--- src/rtl/gpu_thread_decoder.sv ---
// gpu_thread_decoder
//   Per-lane operand decode stage. Latches one 142-bit warp instruction word,
//   resolves op1/op2 from the register bank, memory or the immediate field,
//   reconciles op2 to op1's size, then holds the resolved bundle for the
//   execute stage.
//
// Ports
//   clk, rst_n                    clock, synchronous active-low reset
//   instr_valid/instr_ready/instr instruction intake (ready only in IDLE)
//   bank_rd_en/idx/data{1,2}      register-bank read, data one cycle after strobe
//   mem_req/out/ack/in{1,2}       memory read, req held until ack
//   dec_valid/dec_ready           decoded bundle handshake
//   dec_opcode, dec_op1, dec_op2, dec_size, dec_dst_is_mem, dec_dst, dec_error
//
// Build option
//   GPU_DECODE_SIGN_EXT_EN : op2 desc bit [2] selects sign extension of a
//   narrower op2; without it a narrower op2 is always zero-extended.

module gpu_thread_decoder (
   input  logic         clk,
   input  logic         rst_n,
   input  logic         instr_valid,
   output logic         instr_ready,
   input  logic [141:0] instr,
   output logic         bank_rd_en1,
   output logic         bank_rd_en2,
   output logic [5:0]   bank_rd_idx1,
   output logic [5:0]   bank_rd_idx2,
   input  logic [63:0]  bank_rd_data1,
   input  logic [63:0]  bank_rd_data2,
   output logic         mem_req1,
   output logic         mem_req2,
   output logic [63:0]  mem_out1,
   output logic [63:0]  mem_out2,
   input  logic         mem_ack1,
   input  logic         mem_ack2,
   input  logic [63:0]  mem_in1,
   input  logic [63:0]  mem_in2,
   output logic         dec_valid,
   input  logic         dec_ready,
   output logic [4:0]   dec_opcode,
   output logic [63:0]  dec_op1,
   output logic [63:0]  dec_op2,
   output logic [1:0]   dec_size,
   output logic         dec_dst_is_mem,
   output logic [63:0]  dec_dst,
   output logic         dec_error
);

   typedef enum logic [1:0] {IDLE, ISSUE, WAIT, OUT} state_t;

   localparam logic [1:0] OP2_REG = 2'b00;
   localparam logic [1:0] OP2_MEM = 2'b01;
   localparam logic [1:0] OP2_IMM = 2'b10;
   localparam logic [1:0] OP2_BAD = 2'b11;

   state_t        state_q, state_d;
   logic [141:0]  ir_q;
   logic [63:0]   op1_q, op2_q;
   logic          done1, done2;

   logic [3:0]    d1;
   logic [4:0]    d2;
   logic          op1_mem, op2_bad, sx;
   logic [1:0]    op2_type;
   logic          op1_res, op2_res;
   logic [63:0]   op1_cur, op2_cur;
   logic [63:0]   m1, m2, op2_ext, rec_op1, rec_op2;
   logic          unused_bits;

   function automatic logic [63:0] size_mask(input logic [1:0] s);
      case (s)
         2'b00:   return 64'h0000_0000_0000_00FF;
         2'b01:   return 64'h0000_0000_0000_FFFF;
         2'b10:   return 64'h0000_0000_FFFF_FFFF;
         default: return 64'hFFFF_FFFF_FFFF_FFFF;
      endcase
   endfunction

   assign d1       = ir_q[136:133];
   assign d2       = ir_q[132:128];
   assign op1_mem  = d1[0];
   assign op2_type = d2[1:0];
   assign op2_bad  = (op2_type == OP2_BAD);

`ifdef GPU_DECODE_SIGN_EXT_EN
   assign sx = d2[2];
`else
   assign sx = 1'b0;
`endif

   // op1 desc bit [1] is reserved; bit [2] of op2 desc only matters with sign extension
   assign unused_bits = ^{ir_q[134], ir_q[130]};

   assign instr_ready    = (state_q == IDLE);
   assign dec_valid      = (state_q == OUT);
   assign bank_rd_en1    = (state_q == ISSUE) && !op1_mem && !op2_bad;
   assign bank_rd_en2    = (state_q == ISSUE) && (op2_type == OP2_REG);
   assign bank_rd_idx1   = ir_q[69:64];
   assign bank_rd_idx2   = ir_q[5:0];
   assign mem_out1       = ir_q[127:64];
   assign mem_out2       = ir_q[63:0];
   assign dec_opcode     = ir_q[141:137];
   assign dec_size       = d1[3:2];
   assign dec_dst_is_mem = op1_mem;
   assign dec_dst        = ir_q[127:64];

   // An operand is resolved if already captured, or if its data is arriving
   // this cycle (bank data in WAIT, or an ack on a pending request). Using the
   // live value lets the last operand and the size fixup share one edge.
   assign op1_res = done1 || (!op1_mem && state_q == WAIT) || (mem_req1 && mem_ack1);
   assign op2_res = done2 || (op2_type == OP2_REG && state_q == WAIT) || (mem_req2 && mem_ack2);
   assign op1_cur = done1 ? op1_q : (op1_mem ? mem_in1 : bank_rd_data1);
   assign op2_cur = done2 ? op2_q : ((op2_type == OP2_MEM) ? mem_in2 : bank_rd_data2);

   always_comb begin
      m1      = size_mask(d1[3:2]);
      m2      = size_mask(d2[4:3]);
      op2_ext = op2_cur & m2;
      // msb of op2's own width set -> fill everything above it
      if (sx && |(op2_ext & ~(m2 >> 1)))
         op2_ext = op2_ext | ~m2;
      rec_op1 = op1_cur & m1;
      rec_op2 = op2_ext & m1;
   end

   always_ff @(posedge clk) begin
      if (!rst_n) state_q <= IDLE;
      else        state_q <= state_d;
   end

   always_comb begin
      state_d = state_q;
      case (state_q)
         IDLE:    if (instr_valid) state_d = ISSUE;
         ISSUE:   state_d = op2_bad ? OUT : WAIT;
         WAIT:    if (op1_res && op2_res) state_d = OUT;
         OUT:     if (dec_ready) state_d = IDLE;
         default: state_d = IDLE;
      endcase
   end

   always_ff @(posedge clk) begin
      if (!rst_n) begin
         ir_q      <= '0;
         op1_q     <= '0;
         op2_q     <= '0;
         done1     <= 1'b0;
         done2     <= 1'b0;
         mem_req1  <= 1'b0;
         mem_req2  <= 1'b0;
         dec_op1   <= '0;
         dec_op2   <= '0;
         dec_error <= 1'b0;
      end else begin
         if (state_q == IDLE && instr_valid) begin
            ir_q     <= instr;
            op2_q    <= instr[63:0];      // immediate is resolved at intake
            done1    <= 1'b0;
            done2    <= (instr[129:128] == OP2_IMM);
            // requests go up with the accept edge so an ack can land in ISSUE
            mem_req1 <= instr[133] && (instr[129:128] != OP2_BAD);
            mem_req2 <= (instr[129:128] == OP2_MEM);
         end
         if (mem_req1 && mem_ack1) begin
            op1_q    <= mem_in1;
            done1    <= 1'b1;
            mem_req1 <= 1'b0;
         end
         if (mem_req2 && mem_ack2) begin
            op2_q    <= mem_in2;
            done2    <= 1'b1;
            mem_req2 <= 1'b0;
         end
         if (state_q == WAIT && !done1 && !op1_mem) begin
            op1_q <= bank_rd_data1;
            done1 <= 1'b1;
         end
         if (state_q == WAIT && !done2 && op2_type == OP2_REG) begin
            op2_q <= bank_rd_data2;
            done2 <= 1'b1;
         end
         if (state_q == ISSUE && op2_bad) begin
            dec_op1   <= '0;
            dec_op2   <= '0;
            dec_error <= 1'b1;
         end
         if (state_q == WAIT && op1_res && op2_res) begin
            dec_op1   <= rec_op1;
            dec_op2   <= rec_op2;
            dec_error <= 1'b0;
         end
      end
   end

endmodule

--- config.mk ---
export PLATFORM = ihp-sg13g2
export DESIGN_NAME = gpu_thread_decoder
export DESIGN_NICKNAME = d
export VERILOG_FILES = /design/src/rtl/gpu_thread_decoder.sv
export SDC_FILE = /design/constraint.sdc
export NUM_CORES = 1
export LEC_CHECK = 0
export CORE_UTILIZATION = 45
export CTS_BUF_LIST = sg13g2_buf_8
export DETAILED_ROUTE_END_ITERATION = 8
export DONT_BUFFER_PORTS = 1
export HOLD_SLACK_MARGIN = 0.05
export SYNTH_ARGS = -nofsm -noshare
export SYNTH_HDL_FRONTEND = slang
export SYNTH_SLANG_ARGS = --single-unit
--- constraint.sdc ---
create_clock -name clk -period 1.34 [get_ports clk]
set_input_delay 0 -clock clk [delete_from_list [all_inputs] [get_ports clk]]
set_output_delay 0 -clock clk [all_outputs]
set_load 0.02 [all_outputs]
==> impl_summary.md, run 1 <==
Routing
The routed length per instance is 34.7 um. The iteration count of the initial detailed-routing pass is 5. The count of nets left with antenna violations after detail routing is 0. The number of design-rule violations left by the first detailed-router iteration is 1742. The via count normalized by instance count is 6.22. The sum of routed wire length over all layers is 120 mm. Summing over every cut layer, the via total after detailed routing is 21438.

The remaining routing DRC violations is 0.

Final layout
The number of nets in the finished design is around 3800. The layout filler cell count is 4679. Summing all multi-input logic gate instances after layout gives 18000 um2. The post-route netlist has under 10% of its cells at a drive strength greater than 1. The antenna diode count is 0. The utilization after layout is 58.0%. The area used by sequential logic in the layout is 19700 um2. The area growth from synthesis to layout is 26.9%.

Placed design
The routability congestion estimate is 0.631. Detailed placement ended at an HPWL of just over 90 mm. OpenSTA, run right after detailed placement, puts the worst setup slack at -0.0773 ns.

Input and output buffers added on the ports amount to 0.

Logic synthesis
The cell count after synthesis came out at 2624. Among all flip-flop cells after synthesis, the most frequent one is sg13g2_dfrbpq_1. The synthesized flop and latch total is between 400 and 500. By count the netlist is led by sg13g2_dfrbpq_1, sg13g2_o21ai_1, sg13g2_buf_1. The count of cell types in the netlist is 28. The fraction of post-synthesis cell area in the top cell type by area is 46.8%. The largest total area in the synthesized netlist belongs to sg13g2_dfrbpq_1. The mean post-synth cell area is between 15 and 20 um2. The post-synthesis cell area is roughly 42000 um2. The sequential area share after synthesis is 46.8%.

For this run, the number of Yosys warnings is 1. The most numerous cell in the Yosys netlist is sg13g2_dfrbpq_1. By area the synthesized netlist is led by sg13g2_dfrbpq_1, sg13g2_mux2_1, sg13g2_o21ai_1.

Power
Net switching is 20.7% of the power. The internal power of the cells totals 23.3 mW. The part of the total power dissipated in the clock network is a little under a quarter. Combinational logic is responsible for 16.0% of the overall power.

The part of the total power dissipated in sequential elements is between 60% and 70%. The power density over the cells is 549 nW/um2. VDD sags by at most 7880 uV. The analysis attributes to net switching a power of 6.10 mW. Overall power consumption after layout is estimated at 29.4 mW.

The reported leakage power is 2840 nW.

Clock tree
The CTS tree is built. The longest clock path from root to sink contains 3 buffers. Clock latency on the worst-skew pair, taken at its later pin, is ~0.34 ns. CTS saw 403 sinks. The H-tree depth is 3. After clock tree synthesis, the clock-pin slew on the worst setup and hold paths is roughly 0.040 ns. Clock tree synthesis selected as its root buffer the cell sg13g2_buf_8. The number of clock buffers added by TritonCTS is 60.

STA
After layout, the worst path uses 101% of the clock period. The upper clock frequency limit is 737 MHz. Setup repair after global routing could not meet its margin everywhere. The post-layout worst setup margin is -0.0173 ns. The number of endpoints with negative hold slack in the final report is 1.

The worst pin sits at a relative slew slack of a little under nine tenths. The worst hold slack is -0.000223 ns. For the final routed database, the setup TNS stands at -0.0292 ns. On the final layout, the worst clock skew is between 0.01 and 0.015 ns. The final critical-path required period is 1.36 ns.

The slew of the pin with the lowest slew margin is around 0.35 ns. The final setup violation count is 2. The max-slew violation count is 0. The number of max-fanout violations in the final report came to 1.

Global routing
The total overflow left after global routing is 0. The number of antenna violations at the first check in global routing is 1. In the global route stage, overall resource usage came out at about 13%. Entering global routing, the biggest net connects 70 pins. The wire length of the first global-routing pass is approximately 170 mm. The number of global-route vias before repair came to between 20000 and 25000.

Worst setup path
The setup check on the worst reg-to-reg path leaves a slack of -0.02 ns. For the worst setup path, the data required time is 1.55 ns. For the worst flop-to-flop path, the logic depth is 7. The type of origin of the critical path is a flip-flop.

The critical path in this run is classified as reg -> reg. The worst register-to-register path ends at dec_op1[51]. In this run the critical register-to-register path is launched from ir_q[133]. STA classifies the critical path endpoint as a flip-flop. Along the worst path, the maximum fanout reaches 8. The critical path arrival is 1.56 ns.

Min path
The cell depth of the worst min-delay path is 4. The worst min-delay path endpoint is op2_q[3]. In this run the most critical hold path is launched from mem_ack2.

The type of the most critical hold path is in -> reg.

Floorplanning
The die is about 340 um wide. The height of the die is 341 um. The starting density of the core is 45.7%. The die covers 116000 um2. The number of ports placed on the die boundary is 751. The core area is 92500 um2. The row count is 80. Tap insertion was completed with 0 tapcells.

Flow run
The max-cap check violation count is 0.

Status
The run finished, with violations left. The final reports fail on hold timing, fanout limit, setup timing.
metal layers:
| layer | share of wire, % | wire length, um | vias up | GRT usage (%) |
|---|---|---|---|---|
| Metal4 | 6.5 | 7820 | 25 | 0.867 |
| Metal1 | - | - | 10299 | - |
| Metal3 | 43 | 51800 | 970 | 19.9 |
| Metal5 | 0.12 | 138 | - | 0 |
| Metal2 | 50 | 60000 | 10144 | 31.4 |
repair_timing:
action                                  in CTS  in global routing
cloned                                       0                  0
hold buffers                               403                  2
setup buffers                                3                 18
gates resized for setup                      4                 94
endpoints found under the setup margin      70                183
pin swaps                                    2                 47
hold endpoints to repair                   402                 71
worst max path at each step:
stage,to,slack (ns),startpoint,cells after the start
after floorplan,dec_op2[33],0.09,mem_req2,8
after global placement,dec_op2[36],-0.05,mem_req1,7
after detailed placement,dec_op2[35],-0.08,mem_req1,7
after CTS,dec_op2[42],0.0005,ir_q[128],7
after global routing,dec_op1[54],-0.10,ir_q[129],8
final,dec_op1[51],-0.02,ir_q[133],7
worst max-delay path: stages, from the launching register on:
cell	delay (ns)
sg13g2_dfrbpq_1	0.18
sg13g2_buf_1	0.10
sg13g2_buf_8	0.10
sg13g2_buf_2	0.15
sg13g2_buf_1	0.24
sg13g2_mux2_1	0.23
sg13g2_o21ai_1	0.13
sg13g2_o21ai_1	0.11
metrics by stage:
| step | area, um2 | std cells |
|---|---|---|
| after floorplan | 45100 | 3026 |
| after global placement | 44700 | 2957 |
| after detailed placement | 44800 | 2958 |
| after CTS | 52900 | 3430 |
| after global routing | 53600 | 3448 |
| final | 53600 | 3448 |
power by group through the flow:
stage	Sequential, mW	Clock, mW	Combinational (mW)
after global placement	18.1	0	3.46
after CTS	17.9	6.79	4.45
after detailed placement	18.1	0	3.55
final	17.9	6.79	4.70
after global routing	18.0	7.29	5.09
after floorplan	17.6	0	3.18
logic make-up after synthesis:
logic type	synth area share, %
other	0.0172
DFF	46.8
AOI/OAI and AO/OA	11.5
muxes	11.3
and+or+nand+nor	19.8
buffers and inverters	10.6
final cells by class:
cell class | count | area share (%)
Clock buffer | 65 | 2.86
Clock inverter | 1 | 0.0203
Inverter | 67 | 0.687
Multi-Input combinational cell | 1703 | 33.7
Sequential cell | 403 | 36.8
Tie cell | 403 | 5.46
Timing Repair Buffer | 806 | 20.5
placed cells by master (no fill, tap or decap), types with 73 or more instances in the layout:
master                netlist  routed
sg13g2_nor3_1              76      75
sg13g2_mux2_1             264     264
sg13g2_nor2b_1             74      73
sg13g2_dlygate4sd3_1        0     404
sg13g2_tiehi                1     403
sg13g2_nand2_1            297     294
sg13g2_dfrbpq_1           403     403
sg13g2_buf_8               17     122
sg13g2_nand2b_1           117     116
sg13g2_a21oi_1            207     206
sg13g2_nand3b_1           121     121
sg13g2_o21ai_1            315     315
sg13g2_buf_1              299     240
sequential cells by signal, indices dropped and copies added, names as in the netlist:
register,cells
dec_error,1
dec_op1,64
dec_op2,64
done1,1
done2,1
ir_q,140
mem_req1,1
mem_req2,1
op1_q,64
op2_q,64
state_q,2
No activity file was read; power rests on OpenSTA's default activity.
==> run 2, diff against run 1 <==
==> constraint.sdc (replaced) <==
create_clock -name clk -period 1.3 [get_ports clk]
set_input_delay 0 -clock clk [delete_from_list [all_inputs] [get_ports clk]]
set_output_delay 0 -clock clk [all_outputs]
set_load 0.02 [all_outputs]
==> run 2 against run 1 <==
Against the previous run: the run still ends with hold timing, fanout limit, setup timing unresolved; first-iteration DRC count fell by 7.5%; count of clock-buffer cells in the layout increased by 1; final area rose by 1.4%; worst hold slack lost 0.21 ns; final cell count up 2.5%; clock power increased by 3%; sequential share of layout area down 0.50 points; critical path depth decreased by 2; register-to-register slack about the same.
==> impl_summary.md, run 2 (synthesis results as in run 1) <==
Status
Outcome: finished with violations (unchanged). Violations in the final reports: hold timing, fanout limit, setup timing (unchanged).

Global routing
The wire length of the first global-routing pass was 171 mm (was 170 mm). The leftover overflow at the end of global routing is 0 (unchanged). The global router's overall resource usage is 12.8% (about the same). The number of antenna violations at the first check in global routing came to 0 (was 1).

The maximum number of pins on one net before global-route repair is 70 (unchanged). The number of global-route vias before repair was 21136 (was 20901).

Routing
The routed length on Metal3 was 52.4 mm (was 51.8 mm). The via count normalized by instance count is 6.14 (was 6.22). The routed length per instance is 34.1 um (was 34.7 um). The total vias in the final route is 21698 (was 21438). The count of nets left with antenna violations after detail routing was 0 (unchanged). The remaining routing DRC violations was 0 (unchanged).

The number of design-rule violations left by the first detailed-router iteration is 1611 (was 1742). The iteration count of the initial detailed-routing pass is 7 (was 5). The highest metal layer used by the detailed router is Metal5 (unchanged).

The wire length on Metal2 is 61.0 mm (was 60.0 mm). The sum of routed wire length over all layers is 121 mm (was 120 mm). The Metal4 wire length is 7.21 mm (was 7.82 mm).

Clock tree
The CTS tree is built (unchanged). The clock slew seen by the registers of the worst setup and hold paths is 0.04 ns (about the same). The H-tree depth is 3 (unchanged).

The root cell of the clock tree is sg13g2_buf_8 (unchanged). The maximum number of buffers from clock root to sink came to 3 (unchanged). The clock sink count was 403 (unchanged).

The number of buffers created by CTS is 60 (unchanged). The clock network latency to the later pin of the worst-skew pair is 0.33 ns (was 0.34 ns).

STA
The post-layout worst setup margin was -0.0441 ns (was -0.0173 ns). The setup skew after layout came to 0.0104 ns (was 0.0130 ns). The worst hold slack is -0.208 ns (was -0.000223 ns). The upper clock frequency limit is about 740 MHz. The period utilization is 103%. The final critical-path required period is around 1.3 ns. The accumulated negative setup slack is -0.588 ns (was -0.0292 ns). The relative max-transition margin came to 66.1% (was 86.0%). RSZ-0062 raised after global routing: true (unchanged). The max-slew violation count was 0 (unchanged).

The slew of the pin with the lowest slew margin came to 0.850 ns (was 0.352 ns). The number of max-fanout violations in the final report came to 2 (was 1). The number of endpoints with negative hold slack in the final report is 13 (was 1). The final setup violation count is 31 (was 2).

Worst setup path
The reg-to-reg critical path startpoint is ir_q[128] (was ir_q[133]). The startpoint of the worst setup timing path is rst_n (was ir_q[133]). The critical path arrival was 1.54 ns (was 1.56 ns). The nature of the critical path endpoint is a flip-flop (unchanged). The type of origin of the critical path is an input pin (was flip-flop). The critical path class is in -> reg (was reg -> reg). The critical-path maximum fanout is 31 (was 8). The data required time at the worst endpoint is 1.49 ns (was 1.55 ns).

Final layout
The area used by sequential logic in the layout was 19700 um2 (about the same). The utilization after layout is 58.8% (was 58.0%). The number of nets in the finished design was 3852 (was 3848).

Most used cells in the layout excluding fill and tap cells: sg13g2_dlygate4sd3_1, sg13g2_tiehi, sg13g2_dfrbpq_1 (was sg13g2_dlygate4sd3_1, sg13g2_dfrbpq_1, sg13g2_tiehi). The proportion of layout cells with a drive suffix above 1 is 7.91% (was 6.96%). The leading cell type in the layout, fill and taps excluded is sg13g2_dlygate4sd3_1 (unchanged). The flip-flop count of the largest register, all copies and words added is 140 (unchanged). The area of combinational cells with multiple inputs is 18100 um2 (was 18000 um2).

The register containing the most flip-flops in the final layout is ir_q (unchanged). The layout filler cell count is 4622 (was 4679). The area growth from synthesis to layout is 28.7% (was 26.9%).

Placed design
The number of buffer cells added on primary ports is 0 (unchanged). The total half-perimeter wirelength after legalization and detailed placement is 91.3 mm (was 91.1 mm). The routability congestion estimate is 0.636 (was 0.631). The post-placement setup slack was -0.0748 ns (was -0.0773 ns).

Min path
The startpoint of the most critical hold path is rst_n (was mem_ack2). The type of the most critical hold path was in -> reg (unchanged).

Floorplanning
The core area is 92500 um2 (unchanged). The overall die area is 116000 um2 (unchanged). The number of well-tap cells placed is 0 (unchanged). The height of the die is 341 um (unchanged). The starting density of the core came to 45.7% (unchanged). The row count was 80 (unchanged).

The die span in x was 341 um (unchanged). The number of ports placed on the die boundary is 751 (unchanged).

Power
The power dissipated by switching net loads came to 6.26 mW (was 6.10 mW). The internal cell power was 24.2 mW (was 23.3 mW). The part of the total power dissipated in sequential elements was 60.8% (was 61.0%). The total power draw came to 30.4 mW (was 29.4 mW). The reported leakage power is 2800 nW (was 2840 nW). The proportion of power drawn by combinational gates is 16.2% (was 16.0%). The power density over the cells is 560 nW/um2 (was 549 nW/um2). The highest ir drop seen on vdd is 8700 uV (was 7880 uV). The switching power share of the total came to 20.6% (was 20.7%). The part of the total power dissipated in the clock network is 23.0% (was 23.1%).

Flow run
The max-cap check violation count came to 0 (unchanged).
run 2: repair_timing:
action | 4_1_cts | 5_1_grt
hold buffers | 401 | 4
pin swaps | 14 | 62
gates resized for setup | 17 | 143
setup buffers | 5 | 15
setup endpoints to repair | 84 | 320
hold endpoints to repair | 402 | 74
run 2: worst paths after layout:
| path | slack (ns) | endpoint | cells past startpoint |
|---|---|---|---|
| worst max-delay path | -0.04 | dec_op1[3] | 5 |
| worst min-delay path | -0.21 | op2_q[62] | 2 |
| worst max register to register | -0.02 | dec_op1[50] | 7 |
| worst min register to register | 0.29 | op2_q[34] | 2 |
run 2: per-stage QoR:
step / std cells / area [um2]
after floorplan: 3026 / 45100
after global placement: 2961 / 44600
after detailed placement: 2964 / 44700
after CTS: 3437 / 52900
after global routing: 3453 / 53900
final: 3535 / 54300
run 2: layout make-up:
class	count	area share, %
multi-input cells	1703	33.2
clock buffers	66	2.86
tie cells	403	5.38
flip-flops and latches	403	36.3
clock inverters	1	0.0134
inverters	67	0.684
diodes	82	0.821
repair buffers	810	20.7
run 2: power by group through the flow:
stage                     sequential (mW)  combinational, mW  clock (mW)
after floorplan                      18.2               3.28           0
after global placement               18.6               3.52           0
after detailed placement             18.7               3.61           0
after CTS                            18.5               4.56        7.01
after global routing                 18.5               5.34        7.52
final                                18.5               4.94        6.99
run 2: per-layer routing:
metal | vias to the layer above | GRT usage [%]
Metal4 | 6 | 0.580
Metal2 | 10329 | 31.6
Metal3 | 960 | 20.2
Metal5 | - | 0.0176
Metal1 | 10403 | -
run 2: critical path, stage by stage:
cell	delay [ns]
sg13g2_buf_16	0.06
sg13g2_dlygate4sd3_1	0.92
sg13g2_nand2_2	0.29
sg13g2_buf_8	0.16
sg13g2_o21ai_1	0.09
